[config.mk]
export PLATFORM = ihp-sg13g2
export DESIGN_NAME = digit_scroller
export DESIGN_NICKNAME = d
export VERILOG_FILES = /design/src/rtl/digit_scroller_pkg.sv /design/src/rtl/digit_scroller_tick_gen.sv /design/src/rtl/digit_scroller.sv
export SDC_FILE = /design/constraint.sdc
export NUM_CORES = 1
export LEC_CHECK = 0
export BUFFER_PORTS_ARGS = -buffer_cell sg13g2_buf_4
export CAP_MARGIN = 25
export CORE_UTILIZATION = 40
export CTS_BUF_LIST = sg13g2_buf_2
export DETAILED_ROUTE_END_ITERATION = 6
export PLACE_DENSITY = 0.62
export SYNTH_ARGS = -nofsm -noshare
export SYNTH_HDL_FRONTEND = slang
export SYNTH_SLANG_ARGS = --single-unit
[constraint.sdc]
create_clock -name clk -period 1.5 [get_ports clk]
set_input_delay 0 -clock clk [delete_from_list [all_inputs] [get_ports clk]]
set_output_delay 0 -clock clk [all_outputs]
set_load 0.005 [all_outputs]
[src/rtl/digit_scroller_pkg.sv]
// digit_scroller_pkg: shared widths, default rate and counter-width helper
package digit_scroller_pkg;
  localparam int DIGIT_W = 4;
  localparam int TICK_DIV_50MHZ_HALF_S = 25000000;
  function automatic int cw(input int n);
    int w;
    w = 1;
    while ((1 << w) < n) w++;
    return w;
  endfunction
endpackage

[src/rtl/digit_scroller_tick_gen.sv]
// tick_gen: enabled prescaler with synchronous clear and terminal-count pulse
module tick_gen
  import digit_scroller_pkg::*;
#(
  parameter int DIV = TICK_DIV_50MHZ_HALF_S
) (
  input  logic clk,
  input  logic rst,
  input  logic en,
  input  logic clr,
  output logic tc
);
  localparam int W = cw(DIV);
  logic [W-1:0] cnt;
  // terminal count only counts while enabled, so a paused counter never fires
  always_comb tc = en && (cnt == W'(DIV - 1));
  // count 0..DIV-1, hold while disabled, clear has priority over counting
  always_ff @(posedge clk)
    if (rst || clr) cnt <= '0;
    else if (en) cnt <= tc ? '0 : cnt + 1'b1;
endmodule

[src/rtl/digit_scroller.sv]
// digit_scroller: rotating window over a loaded digit sequence; optional DIGIT_SCROLLER_MANUAL_STEP_EN adds step_req
module digit_scroller
  import digit_scroller_pkg::*;
#(
  parameter int NUM_DIGITS = 6,
  parameter int SEQ_LEN = 8,
  parameter int TICK_DIV = TICK_DIV_50MHZ_HALF_S
) (
  input  logic clk,
  input  logic rst,
  input  logic [DIGIT_W*SEQ_LEN-1:0] seq_data,
  input  logic load,
  input  logic run,
  input  logic dir,
`ifdef DIGIT_SCROLLER_MANUAL_STEP_EN
  input  logic step_req,
`endif
  output logic [DIGIT_W*NUM_DIGITS-1:0] digits,
  output logic [3:0] pos,
  output logic tick
);
  logic [DIGIT_W*SEQ_LEN-1:0] seq_reg, seq_n;
  logic [DIGIT_W*NUM_DIGITS-1:0] digits_n;
  logic [3:0] pos_n;
  logic tick_n, tc, step;
  tick_gen #(.DIV(TICK_DIV)) u_tick (.clk(clk), .rst(rst), .en(run), .clr(load), .tc(tc));
  // next sequence/position, then the window is built from those so digits always matches pos
  always_comb begin
`ifdef DIGIT_SCROLLER_MANUAL_STEP_EN
    step = tc || (!run && step_req);
`else
    step = tc;
`endif
    seq_n = load ? seq_data : seq_reg;
    tick_n = !load && step;
    pos_n = load ? 4'd0 : !step ? pos : dir ? (pos == 4'd0 ? 4'(SEQ_LEN - 1) : pos - 4'd1) : (pos == 4'(SEQ_LEN - 1) ? 4'd0 : pos + 4'd1);
    digits_n = '0;
    for (int k = 0; k < NUM_DIGITS; k++)
      for (int j = 0; j < SEQ_LEN; j++)
        if ((int'(pos_n) + k) % SEQ_LEN == j) digits_n[k*DIGIT_W +: DIGIT_W] = seq_n[j*DIGIT_W +: DIGIT_W];
  end
  // all outputs registered
  always_ff @(posedge clk)
    if (rst) begin
      seq_reg <= '0;
      pos <= '0;
      digits <= '0;
      tick <= 1'b0;
    end else begin
      seq_reg <= seq_n;
      pos <= pos_n;
      digits <= digits_n;
      tick <= tick_n;
    end
endmodule
[ihp-sg13g2_excerpts/config.mk]
# From ihp-sg13g2/config.mk (excerpt)
# The design's config.mk overrides what is set with ?=.
export DONT_USE_CELLS += \
sg13g2_lgcp_1 \
sg13g2_sighold \
sg13g2_slgcp_1 \
sg13g2_dfrbp_2
export MIN_ROUTING_LAYER    ?= Metal2
export MAX_ROUTING_LAYER    ?= Metal5
[ihp-sg13g2_excerpts/tech.lef]
# From ihp-sg13g2/lef/sg13g2_tech.lef (excerpt)
LAYER Metal1
  TYPE ROUTING ;
  DIRECTION HORIZONTAL ;
  PITCH 0.42 ;
  WIDTH 0.16 ;
END Metal1
LAYER Metal2
  TYPE ROUTING ;
  DIRECTION VERTICAL ;
  PITCH 0.48 ;
  WIDTH 0.20 ;
END Metal2
LAYER Metal3
  TYPE ROUTING ;
  DIRECTION HORIZONTAL ;
  PITCH 0.42 ;
  WIDTH 0.20 ;
END Metal3
LAYER Metal4
  TYPE ROUTING ;
  DIRECTION VERTICAL ;
  PITCH 0.48 ;
  WIDTH 0.20 ;
END Metal4
LAYER Metal5
  TYPE ROUTING ;
  DIRECTION HORIZONTAL ;
  PITCH 0.42 ;
  WIDTH 0.20 ;
END Metal5
# From ihp-sg13g2/lef/sg13g2_stdcell.lef (excerpt)
SITE CoreSite
  CLASS CORE ;
  SIZE 0.48 BY 3.78 ;
END CoreSite
[ihp-sg13g2_excerpts/setRC.tcl]
# From ihp-sg13g2/setRC.tcl (excerpt)
# kohm/um and pF/um, for estimates until the routed wires are extracted.
set_layer_rc -layer Metal2 -resistance 2.53519E-03 -capacitance 1.69121E-04
set_layer_rc -layer Metal3 -resistance 1.54329E-03 -capacitance 1.82832E-04
set_layer_rc -layer Metal4 -resistance 6.31424E-04 -capacitance 1.66454E-04
set_layer_rc -layer Metal5 -resistance 6.84051E-04 -capacitance 8.57431E-05
set_wire_rc -signal -resistance 2.07259E-03 -capacitance 1.73072E-04
set_wire_rc -clock -resistance 2.48603E-03 -capacitance 1.44812E-04
[ihp-sg13g2_excerpts/cells.lib]
/* Parts of the Liberty data used for synthesis and timing (excerpt, values as in the source).
   Cells: for some kinds of gate, the type with the most instances after synthesis (run 1). Some
   cells of the worst setup path after layout (run 1) are included. Delay tables are given for some
   arcs of that path, cut to the rows and columns near its slews and loads. Where several tables fit
   an arc's edges, the slowest sets its delay; tables that set no delay on this path are left out.
   Further tables are examples, with their first few index points only. Other cells, attributes and
   tables are omitted. */
/* ihp-sg13g2/lib/sg13g2_stdcell_typ_1p20V_25C.lib */
library (sg13g2_stdcell_typ_1p20V_25C) {
  delay_model : table_lookup;
  capacitive_load_unit (1,pf);
  leakage_power_unit : "1pW";
  time_unit : "1ns";
  voltage_unit : "1V";
  nom_temperature : 25;
  nom_voltage : 1.2;
  operating_conditions (sg13g2_stdcell_typ_1p20V_25C) {
    process : 1;
    temperature : 25;
    voltage : 1.2;
  }
  lu_table_template (TIMING_DELAY_7x7ds1) {
    variable_1 : input_net_transition;
    variable_2 : total_output_net_capacitance;
  }
  power_lut_template (passive_POWER_7x1ds1) {
    variable_1 : input_transition_time;
  }
  cell (sg13g2_a21o_1) {
    area : 12.7008;
    pin (X) {
      direction : "output";
      function : "((A1*A2)+B1)";
      timing () {
        related_pin : "A2";
        timing_sense : positive_unate;
        timing_type : combinational;
        when : "!B1";
        cell_fall (TIMING_DELAY_7x7ds1) {
          index_1 ("0.0186, 0.0966, 0.174");
          index_2 ("0.001, 0.0234");
          values ( \
            "0.100553, 0.165033", \
            "0.131804, 0.196942", \
            "0.153553, 0.220067" \
          );
        }
      }
    }
    pin (A1) {
      direction : "input";
      capacitance : 0.00271758;
    }
    pin (A2) {
      direction : "input";
      capacitance : 0.00280734;
    }
    pin (B1) {
      direction : "input";
      capacitance : 0.00263163;
    }
  }
  cell (sg13g2_a22oi_1) {
    area : 10.8486;
    cell_leakage_power : 138.865;
    pin (Y) {
      direction : "output";
      function : "!((A1*A2)+(B1*B2))";
    }
    pin (A1) {
      direction : "input";
      capacitance : 0.00310361;
    }
    pin (A2) {
      direction : "input";
      capacitance : 0.00309569;
    }
    pin (B1) {
      direction : "input";
      capacitance : 0.00303787;
    }
    pin (B2) {
      direction : "input";
      capacitance : 0.00301539;
    }
  }
  cell (sg13g2_and4_2) {
    area : 16.3296;
    pin (X) {
      direction : "output";
      function : "(A*B*C*D)";
      timing () {
        related_pin : "C";
        timing_sense : positive_unate;
        timing_type : combinational;
        cell_rise (TIMING_DELAY_7x7ds1) {
          index_1 ("0.0186, 0.0966, 0.174, 0.3294");
          index_2 ("0.001, 0.0468");
          values ( \
            "0.164102, 0.26281", \
            "0.193103, 0.292539", \
            "0.216531, 0.317117", \
            "0.254728, 0.358528" \
          );
        }
      }
    }
    pin (A) {
      direction : "input";
      capacitance : 0.00237367;
    }
    pin (B) {
      direction : "input";
      capacitance : 0.00249258;
    }
    pin (C) {
      direction : "input";
      capacitance : 0.00249039;
    }
    pin (D) {
      direction : "input";
      capacitance : 0.0024971;
    }
  }
  cell (sg13g2_buf_2) {
    area : 9.072;
    pin (X) {
      direction : "output";
      function : "A";
      timing () {
        related_pin : "A";
        timing_sense : positive_unate;
        timing_type : combinational;
        cell_fall (TIMING_DELAY_7x7ds1) {
          index_1 ("0.0966, 0.174");
          index_2 ("0.001, 0.0468");
          values ( \
            "0.0973287, 0.160149", \
            "0.121182, 0.185907" \
          );
        }
      }
    }
    pin (A) {
      direction : "input";
      capacitance : 0.00261926;
    }
  }
  cell (sg13g2_dfrbpq_1) {
    area : 48.9888;
    cell_leakage_power : 510.516;
    pin (Q) {
      direction : "output";
      function : "IQ";
    }
    pin (CLK) {
      direction : "input";
      capacitance : 0.00276968;
      internal_power () {
        rise_power (passive_POWER_7x1ds1) {
          index_1 ("0.0186, 0.0966, 0.174");
          values ( \
            "0.0110468, 0.0106605, 0.0106869" \
          );
        }
      }
    }
    pin (D) {
      direction : "input";
      capacitance : 0.00141962;
    }
    pin (RESET_B) {
      direction : "input";
      capacitance : 0.00508666;
    }
    ff (IQ,IQN) {
      clear : "RESET_B'";
      clocked_on : "CLK";
      next_state : "D";
    }
  }
  cell (sg13g2_dfrbpq_2) {
    area : 50.8032;
    pin (Q) {
      direction : "output";
      function : "IQ";
      timing () {
        related_pin : "CLK";
        timing_sense : non_unate;
        timing_type : rising_edge;
        cell_fall (TIMING_DELAY_7x7ds1) {
          index_1 ("0.0186, 0.0966");
          index_2 ("0.001, 0.0468, 0.078");
          values ( \
            "0.166796, 0.229169, 0.264228", \
            "0.204373, 0.266674, 0.301771" \
          );
        }
      }
    }
    pin (CLK) {
      direction : "input";
      capacitance : 0.00277906;
    }
    pin (D) {
      direction : "input";
      capacitance : 0.00142328;
    }
    pin (RESET_B) {
      direction : "input";
      capacitance : 0.00513072;
    }
    ff (IQ,IQN) {
      clear : "RESET_B'";
      clocked_on : "CLK";
      next_state : "D";
    }
  }
  cell (sg13g2_mux2_1) {
    area : 18.144;
    cell_leakage_power : 246.339;
    pin (X) {
      direction : "output";
      function : "(!S*A0)+(S*A1)";
    }
    pin (A0) {
      direction : "input";
      capacitance : 0.00278055;
    }
    pin (A1) {
      direction : "input";
      capacitance : 0.00288461;
    }
    pin (S) {
      direction : "input";
      capacitance : 0.00505031;
    }
  }
  cell (sg13g2_nand3_1) {
    area : 9.072;
    pin (Y) {
      direction : "output";
      function : "!(A*B*C)";
      timing () {
        related_pin : "A";
        timing_sense : negative_unate;
        timing_type : combinational;
        cell_fall (TIMING_DELAY_7x7ds1) {
          index_1 ("0.0966, 0.174");
          index_2 ("0.001, 0.0234");
          values ( \
            "0.0694206, 0.217081", \
            "0.0856332, 0.252329" \
          );
        }
      }
    }
    pin (A) {
      direction : "input";
      capacitance : 0.00287977;
    }
    pin (B) {
      direction : "input";
      capacitance : 0.00300949;
    }
    pin (C) {
      direction : "input";
      capacitance : 0.00297917;
    }
  }
  cell (sg13g2_nor2_1) {
    area : 7.2576;
    cell_leakage_power : 82.9235;
    pin (Y) {
      direction : "output";
      function : "!(A+B)";
    }
    pin (A) {
      direction : "input";
      capacitance : 0.00304068;
    }
    pin (B) {
      direction : "input";
      capacitance : 0.00291906;
    }
  }
  cell (sg13g2_nor4_2) {
    area : 21.7728;
    pin (Y) {
      direction : "output";
      function : "!(A+B+C+D)";
      timing () {
        related_pin : "D";
        timing_sense : negative_unate;
        timing_type : combinational;
        cell_rise (TIMING_DELAY_7x7ds1) {
          index_1 ("0.0186, 0.0966");
          index_2 ("0.001, 0.0468, 0.078");
          values ( \
            "0.0622659, 0.339914, 0.524625", \
            "0.0865372, 0.365531, 0.550956" \
          );
        }
      }
    }
    pin (A) {
      direction : "input";
      capacitance : 0.00575888;
    }
    pin (B) {
      direction : "input";
      capacitance : 0.00571716;
    }
    pin (C) {
      direction : "input";
      capacitance : 0.00567206;
    }
    pin (D) {
      direction : "input";
      capacitance : 0.00553397;
    }
  }
  cell (sg13g2_or3_1) {
    area : 12.7008;
    pin (X) {
      direction : "output";
      function : "(A+B+C)";
      timing () {
        related_pin : "A";
        timing_sense : positive_unate;
        timing_type : combinational;
        cell_fall (TIMING_DELAY_7x7ds1) {
          index_1 ("0.0186, 0.0966");
          index_2 ("0.001, 0.0234");
          values ( \
            "0.132965, 0.207909", \
            "0.159973, 0.235072" \
          );
        }
      }
    }
    pin (A) {
      direction : "input";
      capacitance : 0.00259423;
    }
    pin (B) {
      direction : "input";
      capacitance : 0.00252763;
    }
    pin (C) {
      direction : "input";
      capacitance : 0.00240308;
    }
  }
}
* Word level (Yosys, flattened, before mapping) *
Cells that the tools add are included.

storage, ports and cells
  bits in latches = 0
  bits in read-only memories = 0
  output and inout port bits = 29
  bits in writable memories = 0
  memories = 0
  input port bits = 37
  bits in registers = 86
  word-level logic and storage cells = 133

operators by class
  multipliers = 0
  shift operators = 0
  multiplexer cells = 55
  equality and inequality tests = 44
  reductions and logical operators = 16
  divide/modulo/power cells = 0
  $add $sub $neg = 8
  bitwise logic cells = 5
  $lt $le $gt $ge = 0

operators by type and width
  kind                     count
  $mux W4                  53
  $logic_not A32 Y1        6
  $eq A4 B4 Y1 const B     20
  $eq A4 B3 Y1 const B     11
  $mux W32                 1
  $add A25 B1 Y25 const B  1
  $eq A25 B25 Y1 const B   1
  $mux W25                 1
  $eq A4 B2 Y1 const B     5
  $reduce_or A3 Y1         5
  $eq A3 B3 Y1 const B     4
  $add A3 B2 Y3 const B    2
  $add A3 B3 Y3 const B    2
  $eq A3 B2 Y1 const B     2
  $and A1 B1 Y1 const A    5
  $add A4 B1 Y4 const B    1
  $logic_not A4 Y1         1
  $sub A4 B1 Y4 const B    1
  $add A3 B1 Y3 const B    1
  $eq A3 B1 Y1 const B     1
  $logic_and A1 B1 Y1      2
  $logic_not A1 Y1         1
  $logic_or A1 B1 Y1       1

* Logic depth before layout (Yosys ltp) *
Gate-level depths: netlist (run 1).

  depth in word-level cells = 17
  depth in mapped cells = 11
  depth with buffers taken out = 7

* Modules after synthesis *
From an unflattened synthesis (run 1), not the netlist that was laid out.

second synthesis, totals
  cells, all modules = 668
  area, all modules = 10349.8 µm²

by module, submodules not included
  module          area an instance (µm²)  times used  cells an instance  seq. area each (µm²)
  digit_scroller  8021.9                  1           537                2988.3
  tick_gen        2327.9                  1           131                1224.7

* Worst setup path after synthesis (run 1) *
Ideal clock, no wire load.

  path type = register to register
  from = register u_tick.cnt[7]
  to = register digits[5]
  path buffers = 3
  data required time = 1.381 ns
  clock period less this slack = 1.564 ns
  arrival = 1.445 ns
  stages on the path, launching flop included = 11
  setup time = 0.119 ns
  slack = -0.064 ns
  cells stage by stage = dfrbpq_1 -> or3_1 -> nor4_2 -> and4_1 -> buf_2 -> mux2_1 -> buf_2 -> buf_2 -> a22oi_1 -> nand4_1 -> a21o_1

between the ends
  cells in the longest elaborated chain, start to end = 16
  elaborated cells on any way between the ends = 23
  those cells by class = add/sub: 1; eq/ne: 8; mux: 10; bitwise: 1; reduce/logical: 3

ends and longest elaborated chain
  item                        RTL line                       text
  from (decl)                 digit_scroller_tick_gen.sv:14  logic [W-1:0] cnt;
  from (signal assigned)      digit_scroller_tick_gen.sv:20  else if (en) cnt <= tc ? '0 : cnt + 1'b1;
  $eq A25 B25 Y1 (*)          digit_scroller_tick_gen.sv:16  always_comb tc = en && (cnt == W'(DIV - 1));
  $logic_and A1 B1 Y1 (*)     digit_scroller_tick_gen.sv:16
  $mux W4 (*) (2 in series)   digit_scroller.sv:36           pos_n = load ? 4'd0 : !step ? pos : dir ? (pos == 4'd0 ? 4'(SEQ_LEN - 1) : pos - 4'd1) : (pos == 4'(SEQ_LEN - ...
  $add A3 B1 Y3 (*)           digit_scroller.sv:40           if ((int'(pos_n) + k) % SEQ_LEN == j) digits_n[k*DIGIT_W +: DIGIT_W] = seq_n[j*DIGIT_W +: DIGIT_W];
  $reduce_or A3 Y1 (no line)  -
  $and A1 B1 Y1 (no line)     -
  $logic_not A32 Y1           digit_scroller.sv:40
  $mux W4 (7 in series)       digit_scroller.sv:40
  $mux W4 (*)                 digit_scroller.sv:40
  to (signal assigned)        digit_scroller.sv:52           digits <= digits_n;
  to (decl)                   digit_scroller.sv:18           output logic [DIGIT_W*NUM_DIGITS-1:0] digits,

Mark *: on every way between the ends. The rest lies on a longest branch, timed or not.
A chain may end at the register's enable or synchronous reset.

* Worst setup path in the final report (run 1) *
  from = register u_tick.cnt[7]
  to = register digits[18]

between the ends
  cells in the longest elaborated chain, start to end = 16
  elaborated cells on any way between the ends = 23
  those cells by class = add/sub: 1; eq/ne: 8; mux: 10; bitwise: 1; reduce/logical: 3

ends and longest elaborated chain
  item                        RTL line
  $eq A25 B25 Y1 (*)          digit_scroller_tick_gen.sv:16
  $logic_and A1 B1 Y1 (*)     digit_scroller_tick_gen.sv:16
  $mux W4 (*) (2 in series)   digit_scroller.sv:36
  $add A3 B3 Y3 (*)           digit_scroller.sv:40
  $reduce_or A3 Y1 (no line)  -
  $and A1 B1 Y1 (no line)     -
  $logic_not A32 Y1           digit_scroller.sv:40
  $mux W4 (7 in series)       digit_scroller.sv:40
  $mux W4 (*)                 digit_scroller.sv:40

Marks and branches as above.

* Cells and area after synthesis (run 1), for the excerpt's cell types *
instances and area
  cell type                      count  total area (µm²)
  dfrbpq_1                       86     4213.0
  nor2_1                         67     486.3
  a22oi_1                        49     531.6
  mux2_1                         47     852.8
  nand3_1                        12     108.9
  a21o_1                         10     127.0
  buf_2                          10     90.7
  nor4_2                         1      21.8
  or3_1                          1      12.7
  types not in the excerpt (28)  344    3407.4
  all cells                      627    9852.2

* Worst setup path after layout (run 1), arc by arc *
Loads are pin plus wire capacitance. Wire resistance can move a delay away from a plain table lookup.

launch
  path type = register to register
  clock arrival at the launching flip-flop = 0.3497 ns

arc by arc
  cell type  pins    transitions  input wire delay (ns)  slew at the input (ns)  fanout  load (pF)  cell delay (ns)  output arrival (ns)
  dfrbpq_2   CLK->Q  rise->fall   0.0000                 0.0725                  2       0.0069     0.2008           0.5505
  or3_1      A->X    fall->fall   0.0001                 0.0251                  2       0.0129     0.1750           0.7256
  nor4_2     D->Y    fall->rise   0.0002                 0.0634                  2       0.0077     0.1169           0.8428
  and4_2     C->X    rise->rise   0.0000                 0.1274                  5       0.0379     0.2824           1.1252
  mux2_2     S->X    rise->fall   0.0007                 0.1122                  6       0.0514     0.2816           1.4075
  buf_2      A->X    fall->fall   0.0004                 0.1052                  3       0.0141     0.1180           1.5260
  a22oi_1    A1->Y   fall->rise   0.0001                 0.0360                  1       0.0079     0.1011           1.6271
  nand3_1    A->Y    rise->fall   0.0001                 0.1026                  1       0.0046     0.0945           1.7217
  a21o_1     A2->X   fall->fall   0.0001                 0.0737                  1       0.0062     0.1377           1.8594

at the end point
  arrival = 1.8595 ns
  data required time = 1.7591 ns
  slack = -0.1004 ns

==> flow_metrics.tcl, run 1 <==
set metrics [dict create \
    die_h_um 192 \
    relSlewSlack 0.904 \
    antenna_found_initial 0 \
    drt-total-wl_um 21700 \
    yosys_register_bits 86 \
    yosysMostFrequentCell "dfrbpq_1" \
    drv_cap 0 \
    cts_buffers 17 \
    wl_metal2_um 11800 \
    placed_cells 853 \
    grtUsageTotal 0.0822 \
    grt_max_degree 17 \
    gp_congestion 0.479 \
    netlist_top_cells_area "dfrbpq_1 (43%), mux2_1 (8.7%), a22oi_1 (5.4%)" \
    skew_ns 0.0226 \
    synth_area_per_cell_um2 15.7 \
    first_pass_iters 4 \
    hp-class "in2reg" \
    initialDrtViolationCount 298 \
    hold_slack_ns 0.158 \
    drv_fanout 1 \
    synth_area_leader_cell "dfrbpq_1" \
    hold_viol 0 \
    hpwlAfterDp_um 16700 \
    cts_tree "done" \
    initial_core_util 0.406 \
    crit_required_ns 1.76 \
    drv_slew 0 \
    layout-drive-gt1-share 0.186 \
    clock_sinks 86 \
    tns_ns -1.80 \
    num_vias 5270 \
    dr_wl_metal4_um 1200 \
    yosysWarnings 1 \
    rows 41 \
    largest_reg_flops 32 \
    timing.final.crit_share 1.07 \
    layout_min_cycle_time_ns 1.60 \
    arrival_ns 1.86 \
    syn_area_mm2 0.00985 \
    status "complete, but fails checks" \
    ioPinCount 66 \
    instances_no_fill 935 \
    worst_pin_slew_ns 0.242 \
    powerDensity_mw_per_mm2 337 \
    finalInstanceArea_mm2 0.0134 \
    syn_inst 627 \
    critPathLaunchType "register" \
    synth_flop_cell "dfrbpq_1" \
    core_region_area_mm2 0.0243 \
    grt_pass1_wl_um 35100 \
    timing.fmax_mhz 625 \
    pre_cts_ws_ns -0.213 \
    rsz0062_at_grt "true" \
    placed_cell_area_mm2 0.0120 \
    ant_nets 0 \
    grt_pass1_vias 5449 \
    clk_latency_ns 0.37 \
    overflow 0 \
    metal3_length_um 8710 \
    wl_per_cell_um 23.2 \
    seq_area_frac_synth 0.428 \
    setup_viol_count_final 24 \
    crit_fanout 6 \
    n_fill_cell 1384 \
    synth_top_area_frac 0.428 \
    post_drt_via_cell_ratio 5.64 \
    dieArea_mm2 0.0368 \
    p_leak_uw 0.758 \
    finalNetCount 959 \
    synth_cell_types 37 \
    synth_commonest_cells "dfrbpq_1 (86), nor2_1 (67), a22oi_1 (49), a21oi_1 (48), mux2_1 (47)" \
    root_buffer "buf_2" \
    power.ir.vdd_worst_uv 3940 \
    end_kind "register" \
    clkTransAtPathRegs_ns 0.08 \
    path_class "reg2reg" \
    taps 0 \
    die_w_um 192 \
    fin_ws_ns -0.100 \
    io_buffers 65 \
    syn2layout_area_growth_pct 35.6 \
    cts_max_level 4 \
    antenna_cells 0 \
    violations "max-fanout violations, negative setup slack" \
    drc 0 \
    cts_max_path_buffers 2 \
]
metrics by stage:
step                total power [µW]   util
global route                    4700  0.551
global placement                3660  0.497
floorplan                       3490      -
detailed placement              3660  0.497
finish                          4500  0.551
CTS                             4540  0.542
area by class of cell:
class | count | area [µm²] | area share
multi-input cells | 477 | 5190 | 0.389
flip-flops and latches | 86 | 4220 | 0.316
repair buffers | 243 | 3010 | 0.225
tie cells | 86 | 624 | 0.0467
clock buffers | 22 | 200 | 0.0149
inverters | 11 | 59.9 | 0.00448
clock inverters | 10 | 54.4 | 0.00407
worst max-delay path, cell delays in order (launching register included):
cell and delay, ns:
dfrbpq_2 0.20, or3_1 0.18, nor4_2 0.12, and4_2 0.28, mux2_2 0.28, buf_2 0.12, a22oi_1 0.10, nand3_1 0.09
a21o_1 0.14
worst paths after layout:
kind	cells past startpoint	to	slack, ns	startpoint
min	4	seq_reg[24]	0.16	load
max	8	digits[18]	-0.10	u_tick.cnt[7]
min reg2reg	2	pos[3]	0.31	pos[3]
max reg2reg	8	digits[18]	-0.10	u_tick.cnt[7]
power breakdown:
group          switching [µW]  internal, µW  total [µW]
logic                     208           259         468
clock network             536           304         841
registers                34.2          3160        3200
routing by layer:
layer	global-route usage	part of all wire	up-vias
Metal1	-	-	2741
Metal2	0.213	0.54	2346
Metal3	0.123	0.40	181
Metal4	0.00242	0.055	2
Metal5	0	0.00083	-
cells in the final DEF (no fill, tap or decap), types with 12 or more instances in the layout:
cell type      count
and2_1            38
dlygate4sd3_1     37
tiehi             86
and3_1            21
buf_4             68
nor2b_1           27
xnor2_1           13
inv_1             21
xor2_1            14
mux2_1            41
buf_2             49
buf_1             90
a22oi_1           49
nand3_1           12
nand2b_1          24
nor2_1            64
nand2_1           41
dfrbpq_1          81
buf_8             20
a21oi_1           43
kinds of logic after synthesis:
kind of cell           share of synthesized area
XOR/XNOR                                  0.0398
AO/OA/AOI/OAI                              0.124
multiplexers                              0.0924
other                                   0.000737
flip-flops                                 0.428
buffers and inverters                     0.0573
AND/OR/NAND/NOR                            0.258
what timing repair did:
| action | CTS | global route |
|---|---|---|
| resized for setup | 37 | 27 |
| setup endpoints to repair | 24 | 34 |
| setup buffers | 8 | 5 |
| hold endpoints to repair | 44 | 1 |
| pin swaps | 12 | 9 |
| hold buffers | 36 | 1 |
No activity file was read; power rests on OpenSTA's default activity.
==> run 2, diff against run 1 <==
==> constraint.sdc (replaced) <==
create_clock -name clk -period 1.5 [get_ports clk]
set_input_delay 0.15 -clock clk [delete_from_list [all_inputs] [get_ports clk]]
set_output_delay 0.15 -clock clk [all_outputs]
set_load 0.005 [all_outputs]
==> flow_metrics.tcl, run 2 (synthesized netlist as in run 1, its figures left out) <==
set metrics [dict create \
    wl_per_cell_um 23.3 \
    path_class "reg2reg" \
    hp-class "in2reg" \
    p_leak_uw 0.788 \
    n_fill_cell 1444 \
    drc 0 \
    pre_cts_ws_ns -0.150 \
    status "complete, but fails checks" \
    die_w_um 192 \
    initial_core_util 0.406 \
    layout-drive-gt1-share 0.175 \
    ioPinCount 66 \
    wl_metal2_um 11300 \
    grt_max_degree 17 \
    rows 41 \
    crit_fanout 5 \
    drt-total-wl_um 20800 \
    drv_slew 0 \
    die_h_um 192 \
    largest_reg_flops 32 \
    worst_pin_slew_ns 0.225 \
    hpwlAfterDp_um 16600 \
    grt_pass1_vias 5277 \
    gp_congestion 0.505 \
    metal3_length_um 8170 \
    timing.fmax_mhz 631 \
    antenna_found_initial 0 \
    drv_fanout 1 \
    antenna_cells 0 \
    cts_max_level 4 \
    cts_max_path_buffers 2 \
    ant_nets 0 \
    final_common_cell "buf_1" \
    num_vias 5114 \
    layout_min_cycle_time_ns 1.58 \
    hold_viol 0 \
    fin_ws_ns -0.0848 \
    grtUsagemetal4 0.00497 \
    initialDrtViolationCount 377 \
    io_buffers 65 \
    root_buffer "buf_2" \
    crit_required_ns 1.73 \
    seq_area_mm2 0.00422 \
    cts_tree "done" \
    clk_latency_ns 0.37 \
    post_drt_via_cell_ratio 5.74 \
    relSlewSlack 0.910 \
    hold_path_depth 3 \
    power.ir.vdd_worst_uv 4540 \
    timing.final.crit_share 1.06 \
    clock_sinks 86 \
    overflow 0 \
    arrival_ns 1.82 \
    syn2layout_area_growth_pct 27.7 \
    reg2reg_setup_slack_ns -0.08 \
    power.total_uw 4370 \
    violations "max-fanout violations, negative setup slack" \
    skew_ns 0.0174 \
    first_pass_iters 4 \
    layout_common_cells "buf_1 (87), tiehi (86), dfrbpq_1 (82)" \
    cts_buffers 17 \
    core_region_area_mm2 0.0243 \
    dieArea_mm2 0.0368 \
    clkTransAtPathRegs_ns 0.07 \
    drv_cap 0 \
    rsz0062_at_grt "true" \
    multi_input_area_mm2 0.00515 \
    metal2_usage 0.209 \
    setup_viol_count_final 22 \
    taps 0 \
    hold_slack_ns 0.0446 \
    end_kind "register" \
    final_core_util 0.519 \
    critPathLaunchType "register" \
    metal3_usage 0.112 \
    grtUsageTotal 0.0788 \
    powerDensity_mw_per_mm2 347 \
    grt_pass1_wl_um 33500 \
    ff2ff_path_depth 11 \
    dr_wl_metal4_um 1280 \
    busiest_layer "Metal2" \
    finalNetCount 920 \
]
[run 2: cell types whose count changed in the layout (fill, tap and decap cells not counted), sizes merged]
cell         change
dlygate4sd3     -32
buf             -12
[run 2: cell type report]
type | instances | area share
clock buffers | 17 | 0.0123
clock inverters | 10 | 0.00433
inverters | 11 | 0.00476
multi-input cells | 477 | 0.409
flip-flops and latches | 86 | 0.335
tie cells | 86 | 0.0496
repair buffers | 204 | 0.185
[run 2: critical path, cell delays in order (launching register included)]
cell and delay [ns]:
dfrbpq_1 0.20, nand4_1 0.11, buf_2 0.12, nor2_2 0.08, buf_2 0.10, nand4_1 0.19, mux2_2 0.21, nor2b_2 0.13
buf_2 0.09, buf_8 0.07, a22oi_1 0.06, a21oi_1 0.08
[run 2: path summary, 6_finish.rpt]
path | from | to
worst max register to register | u_tick.cnt[21] | digits[8]
worst max-delay path | u_tick.cnt[21] | digits[8]
worst min-delay path | seq_data[26] | seq_reg[26]
worst min register to register | pos[3] | pos[3]
[run 2: metrics by stage]
step	cells	cell area, µm²	setup TNS (ns)
2_1_floorplan	712	10500	-0.000566
3_3_place_gp	851	12000	-2.10
3_5_place_dp	851	12000	-2.76
4_1_cts	885	12400	-0.997
5_1_grt	891	12600	-3.43
6_report	891	12600	-1.31
[run 2: power breakdown]
group	switching, µW	internal [µW]	total, µW
logic	195	216	411
registers	35.3	3160	3200
clock network	518	242	760
total	748	3620	4370
[run 2: what timing repair did]
item,in CTS,in global routing
hold buffers,2,3
endpoints found under the hold margin,2,3
setup endpoints to repair,24,32
resized for setup,21,17
pin swaps,20,8
setup buffers,5,3
[run 2: per-layer routing]
metal	share of wire	up-vias
Metal5	0	-
Metal4	0.061	0
Metal3	0.39	206
Metal2	0.55	2253
Metal1	-	2655
==> run 3, diff against run 2 <==
- CORE_UTILIZATION: 40 -> 55
- PLACE_DENSITY: 0.62 -> 0.81
- SYNTH_HIERARCHICAL: unset -> 1
==> flow_metrics.tcl, run 3 <==
set metrics [dict create \
    cts_max_path_buffers 2 \
    grt_max_degree 17 \
    layout_common_cells "buf_1 (124), tiehi (86), dfrbpq_1 (84)" \
    cts_max_level 4 \
    r2r-end "digits[18]" \
    placed_cell_area_mm2 0.0124 \
    yosys_register_bits 86 \
    post_drt_via_cell_ratio 6.47 \
    hold_start "seq_data[17]" \
    n_fill_cell 811 \
    clock_sinks 86 \
    path_class "reg2reg" \
    synth.area.mux_share 0.0684 \
    p_sw_uw 836 \
    hpwlAfterDp_um 19700 \
    layout-drive-gt1-share 0.180 \
    p_sw_frac 0.185 \
    arrival_ns 2.09 \
    synth_area_leader_cell "dfrbpq_1" \
    io_buffers 65 \
    status "complete, but fails checks" \
    power.ir.vdd_worst_uv 4360 \
    core_region_area_mm2 0.0181 \
    worst_pin_slew_ns 0.382 \
    crit_top_cell "buf_8" \
    finalNetCount 988 \
    crit_path_end "digits[18]" \
    grt_pass1_wl_um 39700 \
    netlist_top_cells_area "dfrbpq_1 (41%), mux2_1 (6.8%), a21oi_1 (5.4%)" \
    ff2ff_path_depth 12 \
    overflow 0 \
    yosysWarnings 4 \
    p_leak_uw 0.389 \
    ioPinCount 66 \
    drv_slew 0 \
    p_clk_frac 0.192 \
    skew_ns 0.0310 \
    synthXorXnorAreaFrac 0.0393 \
    path_buf_inv 4 \
    grt_pass1_vias 6084 \
    yosysMostFrequentCell "dfrbpq_1" \
    antenna_found_initial 0 \
    largest_reg_flops 32 \
    synth_area_per_cell_um2 15.5 \
    ant_nets 0 \
    first_pass_iters 4 \
    gp_congestion 0.596 \
    hold_viol 0 \
    slowest_delay_ns 0.21 \
    tns_ns -7.31 \
    clkTransAtPathRegs_ns 0.08 \
    initialDrtViolationCount 458 \
    fin_ws_ns -0.375 \
    crit_slowest_cell "dfrbpq_1" \
    syn_inst 668 \
    grtUsageTotal 0.117 \
    drc 0 \
    crit_family "simple AND/OR/NAND/NOR gates" \
    drt-total-wl_um 26300 \
    taps 0 \
    reg2reg_setup_slack_ns -0.38 \
    layout_min_cycle_time_ns 1.88 \
    p_seq_frac 0.714 \
    pwr-share-comb 0.094 \
    relSlewSlack 0.848 \
    pre_cts_ws_ns -0.340 \
    synth_top_area_frac 0.407 \
    hp-class "in2reg" \
    root_buffer "buf_2" \
    finalInstanceArea_mm2 0.0133 \
    crit_fanout 7 \
    syn_area_mm2 0.0104 \
    crit_required_ns 1.72 \
    syn2layout_area_growth_pct 28.4 \
    crit_chain "and3_1 -> and4_1 -> nand4_1 -> inv_2 -> buf_8 -> and2_2 -> a22oi_1 -> buf_8 -> nor3_2 -> buf_1 -> a221oi_1 -> a21oi_1" \
    seq_area_frac_synth 0.407 \
    rows 35 \
    clk_latency_ns 0.36 \
    timing.fmax_mhz 533 \
    die_h_um 172 \
    dieArea_mm2 0.0296 \
    intPower_uw 3670 \
    critPathLaunchType "register" \
    worstSetupStartpoint "u_tick/cnt[21]" \
    synth_commonest_cells "dfrbpq_1 (86), a21oi_1 (62), nand2_1 (51), nor2_1 (50), and2_1 (41)" \
    reg2reg_from "u_tick/cnt[21]" \
    num_vias 6234 \
    synth_compound_area_frac 0.175 \
    power.total_uw 4510 \
    cts_buffers 17 \
    wl_per_cell_um 27.2 \
    synthSimpleGateAreaFrac 0.232 \
    cts_tree "done" \
    drv_cap 0 \
    timing.final.crit_share 1.25 \
    violations "max-fanout violations, negative setup slack" \
    cp.depth 12 \
    drv_fanout 1 \
    synth_flop_cell "dfrbpq_1" \
    rsz0062_at_grt "true" \
    antenna_cells 0 \
    powerDensity_mw_per_mm2 339 \
    die_w_um 172 \
    setup_viol_count_final 24 \
    placed_cells 902 \
    instances_no_fill 964 \
    initial_core_util 0.572 \
    synth_cell_types 34 \
    final_common_cell "buf_1" \
    end_kind "register" \
    synth_comb_area_leader "simple AND/OR/NAND/NOR gates" \
]
run 3: cell count changes in the layout (fill, tap and decap cells not counted), sizes merged, moves of 10 or more:
cell	previous run	this run
nand2b	28	8
a22oi	49	37
nand2	41	51
o21ai	11	28
nor2	68	56
buf	216	252
a21oi	48	62
nand3	12	26
a221oi	2	30
run 3: power by group through the flow:
stage                     clock network (µW)  logic, µW  registers, µW
final                                    867        424           3220
after global routing                     977        461           3220
after CTS                                891        398           3210
after detailed placement                   0        376           3280
after global placement                     0        370           3280
after floorplan                            0        237           3250
run 3: routing by layer:
layer / track usage / wire length (µm)
Metal4: 0.00828 / 2760
Metal3: 0.187 / 11300
Metal2: 0.283 / 12000
Metal5: 0 / 224
run 3: worst min-delay path by stage:
stage | end | slack, ns | cells after the start
after global placement | pos[3] | 0.27 | 2
after detailed placement | pos[3] | 0.27 | 2
after floorplan | pos[3] | 0.26 | 2
final | seq_reg[17] | 0.07 | 4
after CTS | seq_reg[21] | 0.003 | 3
after global routing | seq_reg[4] | 0.008 | 3
run 3: cells by family after synthesis:
logic type | count (synthesis)
xor+xnor | 28
buf+inv | 77
mux | 39
compound gates | 169
simple gates | 267
flops | 86
other cells | 2
run 3: through the flow:
step,utilization,hold slack [ns]
detailed placement,0.684,0.270
global placement,0.684,0.266
global route,0.734,0.00805
CTS,0.717,0.00285
floorplan,-,0.256
finish,0.734,0.0736
run 3: cell type report:
type                       instances  area (µm²)  share of cell area
multi-input combinational        503        5460               0.411
clock buffer                      22         200              0.0150
timing repair buffer             244        2660               0.200
inverter                          13        76.2             0.00573
tie                               86         624              0.0470
sequential                        86        4220               0.317
clock inverter                    10        54.4             0.00410
run 3: worst register-to-register path, delay by kind of cell (launching register included):
kind	cells	stage delay, ns
simple gates	5	0.75
buf+inv	4	0.50
compound gates	3	0.28
flops	1	0.21
run 3: timing repair:
| item | in CTS | in global routing |
|---|---|---|
| resized for setup | 18 | 35 |
| hold buffers | 11 | 3 |
| endpoints found under the hold margin | 12 | 3 |
| setup endpoints to repair | 24 | 29 |
| pin swaps | 12 | 23 |
| setup buffers | 10 | 8 |
